**config.mk**
```make
export PLATFORM = asap7
export DESIGN_NAME = mul16_seq
export DESIGN_NICKNAME = d
export VERILOG_FILES = /design/src/rtl/k1_mul_pkg.sv /design/src/rtl/adder16bit.sv /design/src/rtl/mul16_seq.sv
export SDC_FILE = /design/constraint.sdc
export NUM_CORES = 1
export LEC_CHECK = 0
export BUFFER_PORTS_ARGS = -buffer_cell BUFx2_ASAP7_75t_R
export CAP_MARGIN = 40
export CELL_PAD_IN_SITES_DETAIL_PLACEMENT = 1
export CELL_PAD_IN_SITES_GLOBAL_PLACEMENT = 2
export CORE_UTILIZATION = 37
export CORNER = BC
export DETAILED_ROUTE_END_ITERATION = 16
export PLACE_DENSITY_LB_ADDON = 0.2
export RECOVER_POWER = 25
export SETUP_SLACK_MARGIN = 10.0
export SYNTH_ARGS = -nofsm -noshare
export SYNTH_HDL_FRONTEND = slang
export SYNTH_SLANG_ARGS = --single-unit
```
**constraint.sdc**
```tcl
# times in ps, capacitances in fF
create_clock -name clk -period 960 [get_ports clk]
set_input_delay 192 -clock clk [delete_from_list [all_inputs] [get_ports clk]]
set_output_delay 192 -clock clk [all_outputs]
set_load 10 [all_outputs]
```
**src/rtl/k1_mul_pkg.sv**
```systemverilog
// Shared constants and types for the K1 sequential multiplier.
package k1_mul_pkg;

    localparam int MUL_W     = 16;
    localparam int PROD_W    = 32;
    localparam int MUL_STEPS = 16;

    typedef enum logic [1:0] {
        MUL_IDLE = 2'd0,
        MUL_RUN  = 2'd1,
        MUL_DONE = 2'd2
    } mul_state_t;

endpackage

```
**src/rtl/adder16bit.sv**
```systemverilog
// 16-bit ripple-carry adder built from full-adder cells; purely combinational.
module adder16bit (
    input  logic [15:0] a,
    input  logic [15:0] b,
    input  logic        cin,
    output logic [15:0] sum,
    output logic        cout
);

    logic [16:0] c;

    assign c[0] = cin;

    // One full-adder cell per bit; the carry ripples from bit 0 to bit 15.
    for (genvar i = 0; i < 16; i++) begin : g_fa
        assign sum[i]   = a[i] ^ b[i] ^ c[i];
        assign c[i + 1] = (a[i] & b[i]) | (c[i] & (a[i] ^ b[i]));
    end

    assign cout = c[16];

endmodule

```
**src/rtl/mul16_seq.sv**
```systemverilog
// Sequential 16x16 unsigned shift-and-add multiplier, one partial product
// per clock, using a single adder16bit instance for all arithmetic.
//
// Handshakes: a transfer happens on a rising edge where valid and ready are
// both high. in_ready is high only in IDLE (and low while rst is high);
// out_valid is high only in DONE and product is held stable there until
// out_ready is seen. in_ready and out_valid are never high together, so an
// operand accept can never coincide with a product handshake.
module mul16_seq
    import k1_mul_pkg::*;
#(
    parameter bit ZERO_BYPASS = 1'b1
) (
    input  logic                clk,
    input  logic                rst,
    input  logic                in_valid,
    output logic                in_ready,
    input  logic [MUL_W-1:0]    a,
    input  logic [MUL_W-1:0]    b,
    output logic                out_valid,
    input  logic                out_ready,
    output logic [PROD_W-1:0]   product,
    output logic                busy,
    output mul_state_t          state_dbg
);

    mul_state_t       state;
    mul_state_t       state_next;

    logic [MUL_W-1:0] mcand;
    logic [MUL_W-1:0] hi;
    logic [MUL_W-1:0] lo;
    logic [3:0]       cnt;

    logic             load;
    logic             bypass;
    logic             step;

    logic [MUL_W-1:0] addend;
    logic [MUL_W-1:0] sum;
    logic             cout;
    logic [32:0]      shift_src;

    // Partial product: add the multiplicand into hi only when the current
    // multiplier bit (lo[0]) is set.
    assign addend = lo[0] ? mcand : '0;

    adder16bit u_add (
        .a    (hi),
        .b    (addend),
        .cin  (1'b0),
        .sum  (sum),
        .cout (cout)
    );

    // The full 17-bit sum is kept so the carry lands in hi[15] after the shift.
    assign shift_src = {cout, sum, lo};

    // State register.
    always_ff @(posedge clk) begin
        if (rst) begin
            state <= MUL_IDLE;
        end else begin
            state <= state_next;
        end
    end

    // Next-state logic, handshake outputs and datapath controls.
    always_comb begin
        state_next = state;
        load       = 1'b0;
        bypass     = 1'b0;
        step       = 1'b0;
        in_ready   = 1'b0;
        out_valid  = 1'b0;
        busy       = 1'b0;
        case (state)
            MUL_IDLE: begin
                in_ready = !rst;
                if (in_valid && !rst) begin
                    load = 1'b1;
                    if (ZERO_BYPASS && ((a == '0) || (b == '0))) begin
                        bypass     = 1'b1;
                        state_next = MUL_DONE;
                    end else begin
                        state_next = MUL_RUN;
                    end
                end
            end
            MUL_RUN: begin
                busy = 1'b1;
                step = 1'b1;
                if (cnt == 4'(MUL_STEPS - 1)) begin
                    state_next = MUL_DONE;
                end
            end
            MUL_DONE: begin
                busy      = 1'b1;
                out_valid = 1'b1;
                if (out_ready) begin
                    state_next = MUL_IDLE;
                end
            end
            default: begin
                state_next = MUL_IDLE;
            end
        endcase
    end

    // Operand load and shift-and-add step; reset discards any partial result.
    always_ff @(posedge clk) begin
        if (rst) begin
            mcand <= '0;
            hi    <= '0;
            lo    <= '0;
            cnt   <= '0;
        end else if (load) begin
            mcand <= a;
            hi    <= '0;
            lo    <= bypass ? '0 : b;
            cnt   <= '0;
        end else if (step) begin
            hi    <= shift_src[32:17];
            lo    <= shift_src[16:1];
            cnt   <= cnt + 4'd1;
        end
    end

    assign product   = {hi, lo};
    assign state_dbg = state;

endmodule

```
==> results of run 1 <==
==> flip-flops by register name, indices dropped and copies added, names as in the netlist <==
signal,cells
lo,16
hi,16
state_dbg,2
mcand,16
cnt,4
==> tightest hold or removal path: stages (launching register included) <==
cell and delay, ps:
DFFHQNx1 43, OAI21x1 7, AND3x1 12
==> kinds of logic after synthesis <==
kind of cell,Yosys count
compound gates,80
xor+xnor,2
fa+ha+maj,15
buf+inv,70
flops,54
simple gates,72
==> cell type report <==
cell class	count	area (um2)
fill	695	56.8
multi-input combinational	169	19.7
sequential	54	15.7
timing repair buffer	73	5.32
inverter	50	2.20
tap	74	2.16
clock buffer	6	0.481
clock inverter	1	0.0729
==> metal layers <==
layer / part of all wire (%) / wire [um] / global-route usage (%)
M7: 0 / 0 / 0
M6: 0 / 0 / 0
M5: 3.7 / 31 / 2.10
M4: 9.7 / 82 / 3.07
M3: 42 / 357 / 12.2
M2: 44 / 371 / 17.1
==> final timing paths <==
| check | startpoint | endpoint | slack [ps] |
|---|---|---|---|
| max reg2reg | lo[0] | hi[14] | 325 |
| min reg2reg | cnt[3] | cnt[3] | 47 |
| min | cnt[3] | cnt[3] | 47 |
| max | lo[0] | hi[14] | 325 |
==> synthesized netlist by cell type (all sizes together) <==
| library cell | number |
|---|---|
| DFFHQN | 54 |
| INV | 50 |
| BUF | 20 |
| OAI21 | 19 |
| NAND2 | 18 |
| OA21 | 18 |
| NOR2 | 17 |
| OA211 | 16 |
| FA | 15 |
| AND3 | 10 |
| AO22 | 8 |
| AO32 | 8 |
| AO222 | 7 |
| OR3 | 7 |
| AND2 | 5 |
| OR4 | 5 |
| OR5 | 4 |
| AND4 | 3 |
| AO21 | 3 |
| OR2 | 3 |
| OAI22 | 1 |
| XNOR2 | 1 |
| XOR2 | 1 |
==> power groups by stage <==
| stage | Clock, mW | Combinational, mW | Sequential (mW) |
|---|---|---|---|
| floorplan | 0 | 0.0609 | 0.106 |
| global placement | 0 | 0.0716 | 0.108 |
| detailed placement | 0 | 0.0718 | 0.108 |
| CTS | 0.0384 | 0.0719 | 0.105 |
| global route | 0.0404 | 0.0747 | 0.105 |
| finish | 0.0375 | 0.0716 | 0.105 |
==> cells in the final DEF (no fill, tap or decap) <==
cell	instances
AO222x2	7
AO21x1	3
AND3x1	10
BUFx2	78
OR3x1	7
AO32x1	8
NOR2x1	16
OA211x2	16
AND4x1	2
AND2x2	5
INVx3	1
AND4x2	1
NAND2x1	17
INVx1	49
XOR2x2	1
OAI21x1	19
OR5x1	4
BUFx4f	1
XNOR2x2	1
OAI22x1	1
FAx1	15
NOR2x2	1
OR4x1	5
OA21x2	18
AO22x2	8
DFFHQNx1	54
NAND2x2	1
INVx2	1
OR2x2	3
==> through the flow <==
stage | setup slack (ps) | hold slack, ps | util (%)
floorplan | 348 | 44.3 | -
global placement | 329 | 45.4 | 44.1
detailed placement | 321 | 46.2 | 44.1
CTS | 321 | 47.5 | 44.6
global route | 291 | 49.2 | 44.6
finish | 325 | 47.0 | 44.6
==> metrics, run 1 <==
outcome finished, final reports clean; dpl hpwl 645 um; H-tree lvl count 2; via count 2831; simple logic cell fraction of the synthesized area 17.1%; WL final 842 um; Post-Syn Instances 293; Setup CP Type flip-flop to flip-flop; Buf/Inv on CP 14; Final Non-Filler Cells 427; Num CTS Buffers 5; Reg power frac 49.0%; Compound-Gate Fraction of Synth Area 24.5%; hold_buf cts 0; max-slew violation count 0; Tot Pwr 0.214 mW; RSZ-0062 raised after global routing no; DR vias/cell 6.63; Max-Cap Viols 0; gp weighted congestion 0.537; CTS tree done; XOR/XNOR Fraction of Synth Area 0.815%; die height 12.3 um; WP data required 1002 ps; startpoint type of the worst setup path flip-flop; Initial Util 38.4%; Hold Path Stages 2; clock power share 17.5%; Ys Warns 1; Yosys reg bits 54; Post-Syn Nets 344; Cells after DPL 420; Post CTS Setup Buffer Count 0; placed instance area 45.2 um2; total inserted antenna cells 0; adder-cell share of the synthesized area 7.77%; CTS resizes 0; fin nets 404; Finish-stage setup viols 0; first-pass GRT wire length 1350 um; sequential fraction of the synthesis area 40.0%; full die area 152 um2; num rows 37; fin area 45.7 um2; drt drc 0; Total GRT Usage 6.97%; measured slew at the worst slew-check pin 146 ps; DR WL/cell 1.97 um; combinational power share 33.5%; period utilization 66.1%; Max Root-Sink Buffers 2; Yosys top cell by area DFFHQNx1; core box area 102 um2; Final Skew 4.58 ps; CTS clk-pin slew, worst paths 35 ps; main combinational cell family by area after synthesis compound AO/OA/AOI/OAI gates; DR pass1 iterations 3; Yosys top cell area share 40.0%; CTS sink count 54; clock root buffer BUFx2; die width 12.3 um; final hold vios 0; vias in the first global route 2754; crit path DAT 677 ps; Skew-Pair Late Insertion Delay 44 ps; post-synthesis cell area 39.4 um2; setup TNS 0 ps; maximum vdd drop 1090 uV; R2R depth 32; ranking of synthesized cells by area DFFHQNx1, FAx1, OAI21x1; Max FO, Critical Path 18; Switching Share 36.8%; Max Clk Rate 1.58 GHz; max incr delay on CP 95 ps; syn_area_per_cell 0.134 um2; CP max stage cell DFFHQNx1; Yosys cell types 30; max-slew headroom at the worst pin 54.4%; CP top delay family adder cells; Leak Pwr 27.4 nW; Critical Path End Type flip-flop; buffers added on ports 72; crit-path most repeated cell FAx1; min cycle time layout 635 ps; DRT iter0 DRCs 111; P_sw 0.0788 mW; largest net degree at the start of global routing 40; Crit path depth 32; Worst Hold Class flip-flop to flip-flop; Layout area overhead 16.0%; post-route ant nets 0; share of cells above drive strength 1 40.5%; Internal Power 0.135 mW; grt ovf 0; # IOs 73; pwr/cell area 4680 nW/um2
No activity file was read; power rests on OpenSTA's default activity.
==> inputs of run 2 (changes only) <==
CORE_UTILIZATION = 31   (was 37)
clock period = 573 ps   (was 960 ps; I/O delays follow)
==> metrics, run 2 (synthesis results as in run 1) <==
outcome finished, final reports clean (unchanged); combinational power share 31.5% (was 33.5%); DR vias/cell 6.34 (was 6.63); Max Clk Rate 1.83 GHz (was 1.58 GHz); Worst Hold Class flip-flop to flip-flop (unchanged); share of cells above drive strength 1 41.8% (was 40.5%); M2 WL 405 um (was 371 um); DRT iter0 DRCs 60 (was 111); R2R setup slack 28 ps (was 325 ps); DR WL M3 346 um (was 357 um); full die area 176 um2 (was 152 um2); max incr delay on CP 46 ps (was 95 ps); core box area 124 um2 (was 102 um2); Switching Share 34.4% (was 36.8%); pre-CTS setup slack 14.4 ps (was 321 ps); pwr/cell area 8380 nW/um2 (was 4680 nW/um2); WL final 858 um (was 842 um); P_sw 0.135 mW (was 0.0788 mW); period utilization 95.1% (was 66.1%); max-slew headroom at the worst pin 54.7% (was 54.4%); min cycle time layout 545 ps (was 635 ps); max-slew violation count 0 (unchanged); dpl hpwl 663 um (was 645 um); Critical Path End Type flip-flop (unchanged); Finish-stage setup viols 0 (unchanged); first-pass GRT wire length 1390 um (was 1350 um); die height 13.3 um (was 12.3 um); total inserted antenna cells 0 (unchanged); Max FO, Critical Path 3 (was 18); WL M4 62 um (was 82 um); most frequent cells in the layout BUFx2, DFFHQNx1, INVx1 (unchanged); RSZ-0062 raised after global routing yes (was no); Total GRT Usage 6.26% (was 6.97%); crit-path most repeated cell FAx1 (unchanged); startpoint type of the worst setup path flip-flop (unchanged); largest net degree at the start of global routing 40 (unchanged); PnR worst setup slack 27.8 ps (was 325 ps); Setup CP Type flip-flop to flip-flop (unchanged); clock power share 24.3% (was 17.5%); Skew-Pair Late Insertion Delay 46 ps (was 44 ps); fin nets 409 (was 404); WP data required 617 ps (was 1002 ps); Initial Util 31.7% (was 38.4%); grt ovf 0 (unchanged); Leak Pwr 28.6 nW (was 27.4 nW); gp weighted congestion 0.520 (was 0.537); maximum vdd drop 3490 uV (was 1090 uV); CP max stage cell DFFHQNx1 (unchanged); final hold vios 0 (unchanged); CTS sink count 54 (unchanged); CTS tree done (unchanged); buffers added on ports 72 (unchanged); via count 2798 (was 2831); CP top delay family adder cells (unchanged); placed instance area 45.8 um2 (was 45.2 um2); drt drc 0 (unchanged); biggest regs hi: 16 flops, lo: 16 flops, mcand: 16 flops (unchanged); CTS clk-pin slew, worst paths 23 ps (was 35 ps); Num CTS Buffers 5 (unchanged); crit path DAT 589 ps (was 677 ps); Reg power frac 44.1% (was 49.0%); clock root buffer BUFx4 (was BUFx2); Final Skew 3.82 ps (was 4.58 ps); Buf/Inv on CP 14 (unchanged); measured slew at the worst slew-check pin 145 ps (was 146 ps); Max-Cap Viols 0 (unchanged); DR pass1 iterations 3 (unchanged); # IOs 73 (unchanged); H-tree lvl count 2 (unchanged); Max Root-Sink Buffers 2 (unchanged); vias in the first global route 2724 (was 2754); commonest non-fill, non-tap cell in the layout BUFx2 (unchanged); DR WL/cell 1.95 um (was 1.97 um); Layout area overhead 19.1% (was 16.0%); post-route ant nets 0 (unchanged); die width 13.3 um (was 12.3 um); num rows 41 (was 37); Internal Power 0.258 mW (was 0.135 mW); fin area 46.9 um2 (was 45.7 um2)
[run 2: cell types whose count changed in the layout (fill, tap and decap cells not counted)]
| cell | previous run | this run |
|---|---|---|
| BUFx3 | 0 | 5 |
| INVx2 | 1 | 2 |
| BUFx4 | 0 | 5 |
| BUFx24 | 0 | 1 |
| BUFx2 | 78 | 74 |
| BUFx4f | 1 | 0 |
| INVx1 | 49 | 48 |
[run 2: worst paths after layout]
kind | from | endpoint | cells after the start
worst max-delay path | lo[0] | hi[14] | 32
worst min-delay path | cnt[3] | cnt[3] | 2
worst max register to register | lo[0] | hi[14] | 32
worst min register to register | cnt[3] | cnt[3] | 2
[run 2: metrics by stage]
step | cells | hold slack, ps | TNS [ps] | power (mW) | utilization (%)
finish | 441 | 45.7 | 0 | 0.393 | 37.7
global route | 441 | 48.6 | -0.160 | 0.405 | 37.7
CTS | 440 | 46.0 | 0 | 0.395 | 37.7
detailed placement | 432 | 45.7 | 0 | 0.303 | 36.8
global placement | 432 | 45.1 | 0 | 0.303 | 36.8
floorplan | 293 | 44.3 | -1.69 | 0.281 | -
[run 2: worst reg2reg max path, delay by kind of cell, from the launching register on]
family	cells	stage delay, ps
flip-flops	1	46
buffers and inverters	14	161
adder cells (fa/ha/maj)	15	270
AO/OA/AOI/OAI	1	27
AND/OR/NAND/NOR	2	40
[run 2: layout make-up]
cell class / count / area [um2]
Clock inverter: 1 / 0.0729
Multi-Input combinational cell: 169 / 19.7
Tap cell: 82 / 2.39
Fill cell: 761 / 77.4
Sequential cell: 54 / 15.7
Clock buffer: 7 / 1.02
Timing Repair Buffer: 78 / 5.76
Inverter: 50 / 2.22
[run 2: layer usage]
layer	global-route usage, %	share of wire, %	vias up
M1	-	-	1095
M2	16.1	47	1516
M3	9.97	40	142
M4	2.68	7.2	45
M5	2.38	5.0	0
M6	0	0	0
M7	0	0	-
[run 2: what timing repair did]
action                                  4_1_cts  5_1_grt
resized for setup                             0        1
hold buffers                                  0        0
setup buffers                                 0        1
endpoints found under the setup margin        0        2
[run 2: power by group through the flow]
| stage | sequential (mW) | clock (mW) | combinational (mW) |
|---|---|---|---|
| after floorplan | 0.178 | 0 | 0.103 |
| after global placement | 0.179 | 0 | 0.124 |
| after detailed placement | 0.179 | 0 | 0.124 |
| after CTS | 0.174 | 0.0975 | 0.124 |
| after global routing | 0.175 | 0.101 | 0.129 |
| final | 0.173 | 0.0957 | 0.124 |
==> inputs of run 3 (changes only) <==
SYNTH_HIERARCHICAL = 1   (was not set)
SYNTH_MINIMUM_KEEP_SIZE = 0   (was not set)
==> metrics, run 3 <==
outcome complete, but fails checks (was finished, final reports clean); failing checks setup timing; DR WL/cell 2.08 um (was 1.95 um); CTS sink count 54 (unchanged); measured slew at the worst slew-check pin 158 ps (was 145 ps); grt ovf 0 (unchanged); hold_buf cts 0 (unchanged); gp weighted congestion 0.538 (was 0.520); startpoint type of the worst setup path flip-flop (unchanged); fillcell total 794 (was 761); post-synthesis cell area 41.2 um2 (was 39.4 um2); Switching Share 36.9% (was 34.4%); max-slew violation count 0 (unchanged); most frequent cell after synthesis DFFHQNx1 (unchanged); clock power share 19.9% (was 24.3%); Leak Pwr 30.3 nW (was 28.6 nW); WL final 968 um (was 858 um); Util after Layout 37.6% (was 37.7%); Synth async-reset ratio 0% (unchanged); Final Skew 2.96 ps (was 3.82 ps); Hold Path Stages 2 (unchanged); Critical R2R Launch mcand[0] (was lo[0]); Layout area overhead 18.7% (was 19.1%); max-slew headroom at the worst pin 50.6% (was 54.7%); reg2reg end hi[14] (unchanged); R2R setup slack -32 ps (was 28 ps); DRT iter0 DRCs 81 (was 60); Total GRT Usage 6.71% (was 6.26%); most frequent cells in the layout BUFx2, DFFHQNx1, INVx3 (was BUFx2, DFFHQNx1, INVx1); main flop type after synthesis DFFHQNx1 (unchanged); WHS Endpoint mcand[2] (was cnt[3]); Yosys cell types 30 (unchanged); vias in the first global route 3045 (was 2724); sequential fraction of the synthesis area 38.3% (was 40.0%); Finish-stage setup viols 3 (was 0); core box area 130 um2 (was 124 um2); max incr delay on CP 47 ps (was 46 ps); clock root buffer BUFx4 (unchanged); RSZ-0062 raised after global routing yes (unchanged); Internal Power 0.275 mW (was 0.258 mW); Yosys top cell by area DFFHQNx1 (unchanged); final hold vios 0 (unchanged); min cycle time layout 605 ps (was 545 ps); biggest regs hi: 16 flops, lo: 16 flops, mcand: 16 flops (unchanged); crit path DAT 651 ps (was 589 ps); ranking of synthesized cells by area DFFHQNx1, FAx1, INVx3 (was DFFHQNx1, FAx1, OAI21x1); Yosys reg bits 54 (unchanged); Max FO, Critical Path 2 (was 3); period utilization 106% (was 95.1%); share of cells above drive strength 1 47.0% (was 41.8%); largest net degree at the start of global routing 42 (was 40); post-route ant nets 0 (unchanged); Max Clk Rate 1.65 GHz (was 1.83 GHz); dpl hpwl 687 um (was 663 um); Worst Hold Class flip-flop to flip-flop (unchanged); CTS resizes 0 (unchanged); die width 13.5 um (was 13.3 um); Reg power frac 42.2% (was 44.1%); DR vias/cell 6.45 (was 6.34); H-tree lvl count 2 (unchanged); Setup CP Type flip-flop to flip-flop (unchanged); combinational power share 38.0% (was 31.5%); syn_area_per_cell 0.130 um2 (was 0.134 um2); Ys Warns 33 (was 1); most instantiated cells after synthesis DFFHQNx1, INVx1, INVx3, OR3x1, BUFx2 (was DFFHQNx1, INVx1, OAI21x1, OA21x2, NAND2x1); Critical Path End Type flip-flop (unchanged); num rows 42 (was 41); final hold slack 47.7 ps (was 45.7 ps); CTS clk-pin slew, worst paths 22 ps (was 23 ps); R2R depth 35 (was 32); DR pass1 iterations 3 (unchanged); Initial Util 31.7% (about the same); Tot Pwr 0.437 mW (was 0.393 mW); maximum vdd drop 2200 uV (was 3490 uV); first-pass GRT wire length 1520 um (was 1390 um); Max-Cap Viols 0 (unchanged); drt drc 0 (unchanged); hold path startpoint mcand[2] (was cnt[3]); Post-Syn Nets 368 (was 344); PnR worst setup slack -32.3 ps (was 27.8 ps); WP data required 619 ps (was 617 ps); # IOs 73 (unchanged); full die area 183 um2 (was 176 um2); Max Root-Sink Buffers 2 (unchanged); Post-Syn Instances 316 (was 293); die height 13.5 um (was 13.3 um); Skew-Pair Late Insertion Delay 46 ps (about the same); CP max stage cell DFFHQNx1 (unchanged); P_sw 0.161 mW (was 0.135 mW); buffers added on ports 72 (unchanged); via count 3000 (was 2798); Num CTS Buffers 5 (unchanged); total inserted antenna cells 0 (unchanged); pwr/cell area 8940 nW/um2 (was 8380 nW/um2); commonest non-fill, non-tap cell in the layout BUFx2 (unchanged); fin nets 432 (was 409); Yosys top cell area share 38.3% (was 40.0%); CTS tree done (unchanged)
## run 3: changes by cell type after synthesis, sizes merged, moves of 5 or more
cell,change
AO22,-8
NAND2,-14
OR3,+16
INV,+17
AO21,+5
## run 3: worst max-delay path: cells and delay by family, from the launching register on
family                     cells  cell delay [ps]
adders and majority gates     16              372
buffers and inverters         16              125
DFF                            1               47
and+or+nand+nor                2               31
AOI/OAI and AO/OA              1               27
## run 3: power groups by stage
| stage | logic (mW) | registers (mW) | clock network, mW |
|---|---|---|---|
| after floorplan | 0.140 | 0.185 | 0 |
| after global placement | 0.165 | 0.190 | 0 |
| after detailed placement | 0.165 | 0.190 | 0 |
| after CTS | 0.166 | 0.184 | 0.0885 |
| after global routing | 0.173 | 0.185 | 0.0927 |
| final | 0.166 | 0.184 | 0.0867 |
## run 3: per-stage QoR
| stage | area, um2 | instances | setup slack [ps] | TNS [ps] |
|---|---|---|---|---|
| finish | 48.8 | 465 | -32.3 | -45.8 |
| detailed placement | 47.7 | 455 | -43.4 | -79.7 |
| global placement | 47.7 | 455 | -40.2 | -71.8 |
| global route | 48.8 | 465 | -63.3 | -135 |
| floorplan | 41.3 | 316 | -42.1 | -77.3 |
| CTS | 48.8 | 464 | -38.3 | -63.9 |
## run 3: routing by layer
metal	up-vias	GRT usage, %	wire (um)
M1	1155	-	-
M3	157	12.4	432
M7	-	0	0
M6	0	0	0
M4	44	2.72	68
M2	1644	15.5	417
M5	0	2.31	48
## run 3: area by class of cell
class / count / area (um2) / area share, %
well taps: 84 / 2.45 / 5.01
clock buffers: 8 / 0.933 / 1.91
tie cells: 1 / 0.0437 / 0.0896
multi-input cells: 172 / 19.9 / 40.7
flip-flops and latches: 54 / 15.7 / 32.2
repair buffers: 79 / 5.86 / 12.0
inverters: 67 / 3.92 / 8.03
## run 3: how the worst max path moves through the flow
stage | from | to | slack [ps] | cells past startpoint
finish | mcand[0] | hi[14] | -32 | 35
floorplan | lo[0] | hi[14] | -42 | 36
global placement | mcand[0] | hi[14] | -40 | 35
global route | mcand[0] | hi[14] | -63 | 35
CTS | mcand[0] | hi[14] | -38 | 35
detailed placement | mcand[0] | hi[14] | -43 | 35
## run 3: cell families after synthesis
family | Yosys count | share of synthesized area [%]
buffers and inverters | 89 | 13.5
AOI/OAI and AO/OA | 80 | 22.7
and+or+nand+nor | 74 | 16.7
DFF | 54 | 38.3
adders and majority gates | 16 | 7.93
xor gates and xnor gates | 2 | 0.779
other | 1 | 0.106
## run 3: repair_timing
item,4_1_cts,5_1_grt
setup buffers,1,1
setup endpoints to repair,3,4
pin swaps,1,3
gates cloned,0,0
